--- config.mk ---
export PLATFORM = ihp-sg13g2
export DESIGN_NAME = key_transmitter
export DESIGN_NICKNAME = d
export VERILOG_FILES = /design/src/rtl/key_transmitter.sv
export SDC_FILE = /design/constraint.sdc
export NUM_CORES = 1
export LEC_CHECK = 0
export BUFFER_PORTS_ARGS = -buffer_cell sg13g2_buf_4
export CORE_MARGIN = 18
export CORE_UTILIZATION = 40
export DETAILED_ROUTE_END_ITERATION = 8
export PLACE_DENSITY_LB_ADDON = 0.12
export REMOVE_ABC_BUFFERS = 1
export SLEW_MARGIN = 20
export SYNTH_ARGS = -nofsm -noshare
export SYNTH_HDL_FRONTEND = slang
export SYNTH_SLANG_ARGS = --single-unit
--- constraint.sdc ---
create_clock -name clk -period 2.1 [get_ports clk]
set_input_delay 0 -clock clk [delete_from_list [all_inputs] [get_ports clk]]
set_output_delay 0 -clock clk [all_outputs]
set_load 0.005 [all_outputs]
--- src/rtl/key_transmitter.sv ---
// Public-key word streamer: grants one request from the key-send stage,
// captures (n, e) and streams them LS word first over a valid/ready port.
module key_transmitter #(
    parameter int KEY_WIDTH  = 128,
    parameter int WORD_WIDTH = 32
) (
    input  logic                  clk,
    input  logic                  rst,
    input  logic                  request,
    input  logic [KEY_WIDTH-1:0]  n,
    input  logic [KEY_WIDTH-1:0]  e,
    output logic                  accept,
    output logic [WORD_WIDTH-1:0] tx_data,
    output logic                  tx_valid,
    input  logic                  tx_ready,
    output logic                  tx_sel,
    output logic                  tx_last,
    output logic                  busy,
    output logic                  done
);

    localparam int NUM_WORDS = KEY_WIDTH / WORD_WIDTH;
    localparam int IDX_W     = (NUM_WORDS > 1) ? $clog2(NUM_WORDS) : 1;
    localparam logic [IDX_W-1:0] LAST_IDX = IDX_W'(NUM_WORDS - 1);

    typedef enum logic [2:0] {
        IDLE,
        GRANT,
        SETTLE,
        CAPTURE,
        SEND,
        DONE
    } state_t;

    state_t                 state;
    logic [KEY_WIDTH-1:0]   key_n;
    logic [KEY_WIDTH-1:0]   key_e;
    logic [IDX_W-1:0]       idx;
    logic                   armed;

    logic [IDX_W-1:0]       next_idx;
    logic                   next_sel;
    logic                   next_last;
    logic [WORD_WIDTH-1:0]  next_word;
    logic                   xfer;
    int                     base;

    // Next word is pre-computed so tx_data can be a register.
    always_comb begin
        xfer = tx_valid && tx_ready;
        if (idx == LAST_IDX) begin
            next_idx = '0;
            next_sel = 1'b1;
        end else begin
            next_idx = idx + 1'b1;
            next_sel = tx_sel;
        end
        next_last = next_sel && (next_idx == LAST_IDX);
        base      = int'(next_idx) * WORD_WIDTH;
        if (next_sel) begin
            next_word = key_e[base +: WORD_WIDTH];
        end else begin
            next_word = key_n[base +: WORD_WIDTH];
        end
    end

    always_ff @(posedge clk) begin
        if (rst) begin
            state    <= IDLE;
            key_n    <= '0;
            key_e    <= '0;
            idx      <= '0;
            armed    <= 1'b1;
            accept   <= 1'b0;
            tx_data  <= '0;
            tx_valid <= 1'b0;
            tx_sel   <= 1'b0;
            tx_last  <= 1'b0;
            busy     <= 1'b0;
            done     <= 1'b0;
        end else begin
            accept <= 1'b0;
            done   <= 1'b0;

            // A level request must drop before it can be granted again.
            if (state == CAPTURE) begin
                armed <= 1'b0;
            end else if (!request) begin
                armed <= 1'b1;
            end

            unique case (state)
                IDLE: begin
                    if (request && armed) begin
                        state  <= GRANT;
                        accept <= 1'b1;
                        busy   <= 1'b1;
                    end
                end
                GRANT: begin
                    state <= SETTLE;
                end
                SETTLE: begin
                    state <= CAPTURE;
                end
                CAPTURE: begin
                    key_n    <= n;
                    key_e    <= e;
                    idx      <= '0;
                    tx_sel   <= 1'b0;
                    tx_last  <= 1'b0;
                    tx_data  <= n[WORD_WIDTH-1:0];
                    tx_valid <= 1'b1;
                    state    <= SEND;
                end
                SEND: begin
                    if (xfer) begin
                        if (tx_last) begin
                            state    <= DONE;
                            tx_valid <= 1'b0;
                            tx_last  <= 1'b0;
                            tx_sel   <= 1'b0;
                            tx_data  <= '0;
                            done     <= 1'b1;
                        end else begin
                            idx     <= next_idx;
                            tx_sel  <= next_sel;
                            tx_last <= next_last;
                            tx_data <= next_word;
                        end
                    end
                end
                DONE: begin
                    state <= IDLE;
                    busy  <= 1'b0;
                end
                default: begin
                    state <= IDLE;
                end
            endcase
        end
    end

endmodule

-- Yosys cells after proc, flatten, opt, wreduce, memory -nomap -nowiden
Cells that the tools add are included.
W data, S select, Z words.
- add/sub/neg operators: 1
- equality and inequality tests: 12
- shifts and indexed selects: 2
- muxes and demuxes: 28
- bitwise operators: 3
- reductions and logical operators: 13
- operators with widths (operator ; number):
    $shiftx A128 B8 Y32 ; 2
    $mux W32 ; 3
    $pmux W32 S2 ; 1
    $pmux W3 S5 ; 1
    $mux W1 ; 12
    $mux W3 ; 3
    $reduce_and A3 Y1 ; 3
    $ne A2 B2 Y1 const B ; 4
    $pmux W1 S2 ; 4
    $eq A3 B2 Y1 const B ; 2
    $eq A3 B3 Y1 const B ; 2
    $mux W2 ; 3
    $eq A2 B2 Y1 const B ; 2
    $pmux W2 S2 ; 1
    $reduce_and A2 Y1 ; 2
    $reduce_bool A2 Y1 ; 2
    $eq A3 B1 Y1 const B ; 1
    $logic_and A1 B1 Y1 ; 3
    $logic_not A3 Y1 ; 1
    $not A1 Y1 ; 3
    $reduce_or A3 Y1 ; 1
    $add A2 B1 Y2 const B ; 1
    $ne A2 B1 Y1 const B ; 1
    $reduce_or A2 Y1 ; 1
- register bits: 300
- input bits: 260
- output and inout port bits: 38
- logic and storage cells: 71

-- Longest topological paths before layout
Gate-level depths: netlist of the first run.
- depth after elaboration: 7
- depth in mapped cells: 9
- depth with buffers taken out: 5

-- Least setup slack after synthesis of the first run
No wires, ideal clock.
- kind: reg2reg
- from: reg idx[0]
- to: reg tx_data[10]
- library setup time: 0.131 ns
- data arrival time: 0.963 ns
- required time: 1.969 ns
- setup slack: 1.006 ns
- cell stages (with the launch flop): 7
- path buffers: 3
- path through: dfrbpq_1 > buf_8 > buf_8 > buf_2 > mux4_1 > o21ai_1 > a221oi_1
- cells in the longest elaborated chain, start to end: 7
- RTL lines (element ; line ; source):
    from (decl) ; 38 ; logic [IDX_W-1:0] idx;
    from (signal assigned) ; 126 ; idx <= next_idx;
    $add A2 B1 Y2 / $eq A2 B2 Y1 (equally long branches) ; 55, 51 ;
    $mux W2 ; 51 ; if (idx == LAST_IDX) begin
    $shiftx A128 B8 Y32 (on tied branches) ; 63, 61 ;
    $mux W32 * ; 60 ; if (next_sel) begin
    $mux W32 * ; 118 ; if (tx_last) begin
    $mux W32 * ; 117 ; if (xfer) begin
    $pmux W32 S2 * ; 92 ; unique case (state)
    to (signal assigned) ; 112 ; tx_data <= n[WORD_WIDTH-1:0];
    to (signal assigned) ; 129 ; tx_data <= next_word;
    to (decl) ; 13 ; output logic [WORD_WIDTH-1:0] tx_data,
Mark *: on every way between the ends. The rest lies on a longest branch, timed or not. The select of a mux whose other input is x is not followed.
A chain may end at the register's enable or synchronous reset.

-- Worst setup path after layout of the first run
- from: reg state[0]
- to: reg key_e[16]
- cells in the longest elaborated chain, start to end: 1
- RTL lines (element ; line ; source):
    from (decl) ; 35 ; state_t state;
    from (signal assigned) ; 69 ; state <= IDLE;
    from (signal assigned) ; 95 ; state <= GRANT;
    from (signal assigned) ; 101 ; state <= SETTLE;
    $eq A3 B2 Y1 ; 92 ;
    to (signal assigned) ; 71 ; key_e <= '0;
    to (signal assigned) ; 108 ; key_e <= e;
    to (decl) ; 37 ; logic [KEY_WIDTH-1:0] key_e;
Every way passes these cells.

==> results of run 1 <==
-- synth_stat cells, drive strengths merged --
cell type  instances  area share (%)
nand2            466              14
dfrbpq           268              55
a21oi            254             9.7
buf              131             5.6
a221oi            60             3.6
inv               56             1.3
o21ai             52             2.0
nand2b            38             1.4
a22oi             27             1.2
mux4              20             3.2
nor2              20            0.65
nand3             12            0.45
nor3              11            0.42
or2                8            0.30
nor2b              7            0.28
mux2               5            0.38
a21o               4            0.21
nand4              3            0.14
and2               2           0.076
nand3b             2            0.11
and3               1           0.053
nor4               1           0.045
tiehi              1           0.030
xnor2              1           0.061
-- power by group --
part	switching (mW)	total, mW	internal [mW]
combinational	0.450	1.12	0.671
clock	1.55	4.62	3.07
sequential	0.0656	7.22	7.15
-- through the flow --
step	instance area, sq um	std cells
floorplan	24590	1586
global placement	30350	2072
detailed placement	30360	2073
CTS	36670	2385
global route	36690	2386
finish	36690	2386
-- worst reg2reg max path: stages (launching register included) --
cell,delay [ns]
dfrbpq_1,0.23
nand3_1,0.07
buf_1,0.16
buf_1,0.17
buf_1,0.20
buf_1,0.19
buf_1,0.20
nand2_1,0.10
a21oi_1,0.08
dlygate4sd3_1,0.37
-- flip-flops by register name, summed over array words and instances, names as in the netlist --
register / cells
tx_last: 1
tx_sel: 1
busy: 1
idx: 2
key_e: 128
tx_valid: 1
armed: 1
accept: 1
key_n: 96
tx_data: 32
state: 3
done: 1
-- cells by family (layout without fill, tap and decap cells) --
group,after synthesis,count (layout),synth area share (%)
and+or+nand+nor,571,571,18.06
DFF,268,268,54.75
xor gates and xnor gates,1,1,0.06053
other,1,268,0.03026
AOI/OAI and AO/OA,397,397,16.71
muxes,25,25,3.556
buffers and inverters,187,856,6.839
-- routing by layer --
layer	vias to the layer above	global-route usage (%)	wire length, um
Metal4	4	0.2007	1022
Metal3	150	16.88	28370
Metal2	5743	25.29	33190
Metal1	6748	-	-
Metal5	-	0	74
-- how the worst min path moves through the flow --
stage | end | cells after the start
2_1_floorplan | idx[0] | 1
6_report | idx[1] | 4
5_1_grt | idx[1] | 4
3_5_place_dp | key_e[62] | 3
4_1_cts | tx_data[4] | 4
3_3_place_gp | key_e[50] | 3
-- cells in the final DEF, fill, tap and decap left out, types with 4 or more instances in the layout --
master	count
nor2_1	17
mux4_1	20
buf_2	15
dfrbpq_1	268
a21oi_1	251
a221oi_1	60
o21ai_1	52
mux2_1	5
buf_8	12
a21o_1	4
nand2b_1	38
nor3_1	11
dlygate4sd3_1	263
a22oi_1	27
inv_1	56
tiehi	268
nand3_1	12
nand2_1	466
or2_1	8
nor2b_1	6
buf_1	171
buf_4	298
buf_16	40
-- cell type report --
class / instances / area share (%)
clock buffer: 49 / 5.524
tie: 268 / 5.301
timing repair buffer: 750 / 27.44
sequential: 268 / 35.78
clock inverter: 1 / 0.02967
inverter: 56 / 0.8308
multi-input combinational: 994 / 25.09
-- repair_timing --
item | 4_1_cts | 5_1_grt
gates resized for setup | 0 | 0
hold buffers | 262 | 1
endpoints found under the hold margin | 257 | 1
setup buffers | 0 | 0
==> summary.txt, run 1 <==
STA
  • Period utilization: between 90 and 100%
  • Slew margin rel.: between 80% and 90%
  • RSZ-0062 raised after global routing: no
  • WHS: roughly 0.011 ns
  • Setup Viol. Count Final: 0
  • PnR worst setup slack: 0.2053 ns
  • Fmax: approximately 0.53 GHz
  • Hold Fails Final Rpt: 0
  • Max-fanout violation count: 0
  • Minimum clock period: roughly 1.9 ns
  • Max-slew violations: 0
  • Skew final: roughly 0.0091 ns
  • Pin slew with the least headroom to its limit: roughly 0.46 ns
  • Setup TNS: 0 ns

Synth
  • Yosys warns: 1
  • Syn avg cell area: roughly 17 sq um
  • Yosys cell types: 30
  • Synth Instances: between 1,000 and 1,500
  • Post-synthesis instance area: between 20,000 and 25,000 sq um
  • Synth Register Bits: roughly 270
  • Sequential area share after synthesis: between 50 and 60%

Drt
  • Via count: 12,645
  • DR iter-0 viols: 600
  • Remaining DRCs: 0
  • Routed wire length per instance: 26.26 um
  • Vias per inst: 5.300
  • Wirelength, routed: roughly 63,000 um
  • ANT nets after route: 0
  • TritonRoute pass-1 iters: 5

Critical path
  • CP most frequent cell: buf_1
  • Critical-path cell list: nand3_1 -> buf_1 -> buf_1 -> buf_1 -> buf_1 -> buf_1 -> nand2_1 -> a21oi_1 -> dlygate4sd3_1
  • Worst R2R Path Depth: 9
  • Critical path class: reg -> reg
  • Critical path capture point type: flip-flop
  • Critical Path Start: state[0]
  • RR Endpoint: key_e[16]
  • CP max-delay cell: dlygate4sd3_1
  • CP Depth: 9
  • Crit path largest cell delay: around 0.37 ns
  • Worst EP arrival: 2.08 ns
  • Crit-path max FO: 8
  • R2R Setup Slk: 0.21 ns
  • Critical path's top delay family: buffers and inverters
  • CP Launch Type: flip-flop
  • Buf+Inv Stages, Crit Path: 6
  • Reg-to-Reg Start: state[0]
  • Crit path capture: key_e[16]
  • CP Data Required Time: about 2.3 ns

Run status
  • Status: complete, no violations

Die
  • Tapcell count: 0
  • Rows: 64
  • Die area: 78,880 sq um
  • Initial Util: 40.58%
  • I/O pin cnt: approximately 300
  • Placeable Area: about 59,000 sq um
  • Die Wd: 280.9 um
  • Die height: about 280 um

Layout
  • Storage cell area: 13,130 sq um
  • Final net count: 2,641
  • Area growth from synthesis to layout: 52.99%
  • Multi-input logic area: between 9000 and 10,000 sq um
  • Fillers: just under 3,000
  • Share of layout cells above drive strength 1: roughly 16%
  • Number of diodes: 0
  • Core Util, Final: 62.08%

Place
  • GP Congestion: roughly 0.55
  • Detail Placement HPWL: roughly 47,000 um
  • Port bufs: about 300
  • Setup slack at placement: ~0.32 ns

Pwr
  • Leakage power: about 1700 nW
  • Overall Power: roughly 13 mW
  • Max VDD drop: roughly 7.8 mV
  • Pwr Density: 353.3 nW/um^2

Clocking
  • Clock transition at path regs: ~0.030 ns
  • Root buffer cell: buf_8
  • CTS tree: done
  • H-tree depth: 3
  • Max clock buf depth: 3
  • Clk sinks: between 200 and 300
  • CTS Buf Count: 43
  • Clock Latency Late Sink: about 0.31 ns

GRT
  • Initial antenna violation count: 0
  • Total congestion overflow: 0
  • First-pass GRT wire length: slightly below 100,000 um
  • Total GRT Usage: 10.37%
  • Pin count of the biggest net entering global routing: 9
  • Vias in the first global route: about 14,000

Min path
  • Hold wc startpoint: rst
  • Worst min path class: in -> reg

Job
  • Total of max-cap violations: 0
(Power assumes the default switching activity.)
==> run 2: changes to the inputs <==
- clock period: 2.1 -> 1.9 ns (I/O delays scaled with it)
==> summary.txt, run 2 (synthesized netlist as in run 1, its figures left out) <==
Drt
  • Wirelength, routed: 62,610 um (was 62,650 um)
  • TritonRoute pass-1 iters: 5 (unchanged)
  • Metal4 wire length: 1422 um (was 1022 um)
  • Metal2 WL: 33,020 um (was 33,190 um)
  • Via count: 12,615 (was 12,645)
  • ANT nets after route: 0 (unchanged)
  • Metal3 wire len: 28,160 um (was 28,370 um)
  • Remaining DRCs: 0 (unchanged)
  • Vias per inst: 5.287 (was 5.300)
  • Routed wire length per instance: 26.24 um (was 26.26 um)
  • DR iter-0 viols: 616 (was 600)

Pwr
  • P_int: 12.04 mW (was 10.90 mW)
  • Sequential share of power: 55.6% (was 55.7%)
  • Overall Power: 14.35 mW (was 12.96 mW)
  • Leakage power: 1692 nW (was 1706 nW)
  • Switching power: 2.304 mW (was 2.064 mW)
  • Combinational share of power: 8.6% (about the same)
  • Pwr Density: 391.5 nW/um^2 (was 353.3 nW/um^2)
  • Switching power share of the total: 16.06% (was 15.92%)
  • Max VDD drop: 6.503 mV (was 7.820 mV)
  • Share of total power in the clock network: 35.8% (was 35.7%)

STA
  • Setup Viol. Count Final: 0 (unchanged)
  • Pin slew with the least headroom to its limit: 0.4402 ns (was 0.4581 ns)
  • Hold Fails Final Rpt: 0 (unchanged)
  • RSZ-0062 raised after global routing: no (unchanged)
  • Max-fanout violation count: 0 (unchanged)
  • Fmax: 0.6194 GHz (was 0.5278 GHz)
  • Skew final: 0.009390 ns (was 0.009125 ns)
  • Minimum clock period: 1.614 ns (was 1.895 ns)
  • Slew margin rel.: 82.44% (was 81.73%)
  • Max-slew violations: 0 (unchanged)
  • Period utilization: 84.97% (was 90.23%)
  • PnR worst setup slack: 0.2856 ns (was 0.2053 ns)

Layout
  • Reg with most FFs: key_e (unchanged)
  • Biggest registers after layout: key_e (128), key_n (96), tx_data (32) (unchanged)
  • Final net count: 2,641 (unchanged)
  • Share of layout cells above drive strength 1: 15.26% (was 15.63%)
  • Commonest non-fill, non-tap cells in the layout: 466 x nand2_1, 297 x buf_4, 268 x dfrbpq_1, 268 x tiehi, 257 x dlygate4sd3_1 (was 466 x nand2_1, 298 x buf_4, 268 x dfrbpq_1, 268 x tiehi, 263 x dlygate4sd3_1)
  • Area growth from synthesis to layout: 52.79% (was 52.99%)
  • Most common cell after layout, fill and taps aside: nand2_1 (unchanged)
  • Largest register FFs: 128 (unchanged)
  • Fillers: 2,959 (was 2,908)
  • Number of diodes: 0 (unchanged)

Clocking
  • Clk sinks: 268 (unchanged)
  • Clock Latency Late Sink: 0.31 ns (about the same)
  • CTS tree: done (unchanged)
  • CTS Buf Count: 43 (unchanged)
  • H-tree depth: 3 (unchanged)
  • Max clock buf depth: 3 (unchanged)
  • Clock transition at path regs: 0.03 ns (about the same)
  • Root buffer cell: buf_8 (unchanged)

GRT
  • Pin count of the biggest net entering global routing: 9 (unchanged)
  • Total congestion overflow: 0 (unchanged)
  • Vias in the first global route: 13,510 (was 13,521)
  • Total GRT Usage: 10.32% (was 10.37%)
  • Initial antenna violation count: 0 (unchanged)
  • First-pass GRT wire length: 95,290 um (was 96,160 um)

Critical path
  • CP Launch Type: flip-flop (unchanged)
  • Critical path class: reg -> reg (unchanged)
  • CP Data Required Time: 2.08 ns (was 2.28 ns)
  • Crit-path max FO: 8 (unchanged)
  • Worst EP arrival: 1.80 ns (was 2.08 ns)
  • Critical path capture point type: flip-flop (unchanged)

Die
  • Initial Util: 40.58% (unchanged)
  • Rows: 64 (unchanged)
  • Die area: 78,880 sq um (unchanged)
  • Tapcell count: 0 (unchanged)
  • Die Wd: 280.9 um (unchanged)
  • I/O pin cnt: 298 (unchanged)
  • Placeable Area: 59,110 sq um (unchanged)
  • Die height: 280.9 um (unchanged)

Job
  • Total of max-cap violations: 0 (unchanged)

Place
  • GP Congestion: 0.5479 (was 0.5475)
  • Port bufs: 297 (unchanged)
  • Setup slack at placement: 0.3666 ns (was 0.3158 ns)
  • Detail Placement HPWL: 47,400 um (was 47,430 um)

Run status
  • Status: complete, no violations (unchanged)

Min path
  • Worst min path class: in -> reg (unchanged)
==> run 2: changes by cell type in the layout (fill, tap and decap cells not counted) <==
cell,change
buf_1,+15
buf_2,-10
buf_8,+2
buf_4,-1
dlygate4sd3_1,-6
==> run 2: path summary, 6_finish.rpt <==
| check | slack [ns] | cells past startpoint | startpoint | endpoint |
|---|---|---|---|---|
| hold / removal | 0.02 | 3 | rst | tx_data[2] |
| setup / recovery | 0.29 | 7 | state[0] | key_e[12] |
| hold reg to reg | 0.29 | 2 | key_n[123] | key_n[123] |
| setup reg to reg | 0.29 | 7 | state[0] | key_e[12] |
==> run 2: layout make-up <==
type                       instances  area (sq um)  area share, %
inverter                          56         304.8         0.8318
multi-input combinational        994          9206          25.12
clock buffer                      49          2027          5.531
sequential                       268         13130          35.83
clock inverter                     1         10.89        0.02971
timing repair buffer             750         10020          27.35
tie                              268          1945          5.308
==> run 2: worst max-delay path, cell delays in order, from the launching register on <==
cell and delay [ns]:
dfrbpq_1 0.25, nand3_1 0.20, buf_1 0.19, buf_1 0.18
buf_1 0.17, nand2_1 0.07, a21oi_1 0.06, dlygate4sd3_1 0.38
==> run 2: what timing repair did <==
item                      CTS  global route
gates resized for setup     0             0
setup buffers               0             0
hold buffers              257             0
hold endpoints to repair  257             0
==> run 2: power groups by stage <==
stage	registers (mW)	logic, mW	clock network, mW
global route	7.99	1.34	5.38
global placement	8.04	0.867	0
detailed placement	8.04	0.879	0
floorplan	8.02	0.349	0
finish	7.98	1.23	5.14
CTS	7.98	1.22	5.17
==> run 2: per-layer routing <==
layer,vias up,share of wire (%),GRT usage [%]
Metal1,6729,-,-
Metal2,5683,53,25.37
Metal3,203,45,16.67
Metal4,0,2.3,0.1682
Metal5,-,0,0
==> run 2: metrics by stage <==
| stage | util [%] | TNS (ns) | cell area (sq um) | hold WS (ns) | std cells |
|---|---|---|---|---|---|
| 3_3_place_gp | 51.45 | 0 | 30410 | 0.1722 | 2079 |
| 4_1_cts | 62.00 | 0 | 36640 | 0.005093 | 2386 |
| 3_5_place_dp | 51.45 | 0 | 30410 | 0.1755 | 2079 |
| 2_1_floorplan | - | -794.14 | 24590 | 0.05272 | 1586 |
| 5_1_grt | 62.00 | 0 | 36640 | 0.003653 | 2386 |
| 6_report | 62.00 | 0 | 36640 | 0.01644 | 2386 |
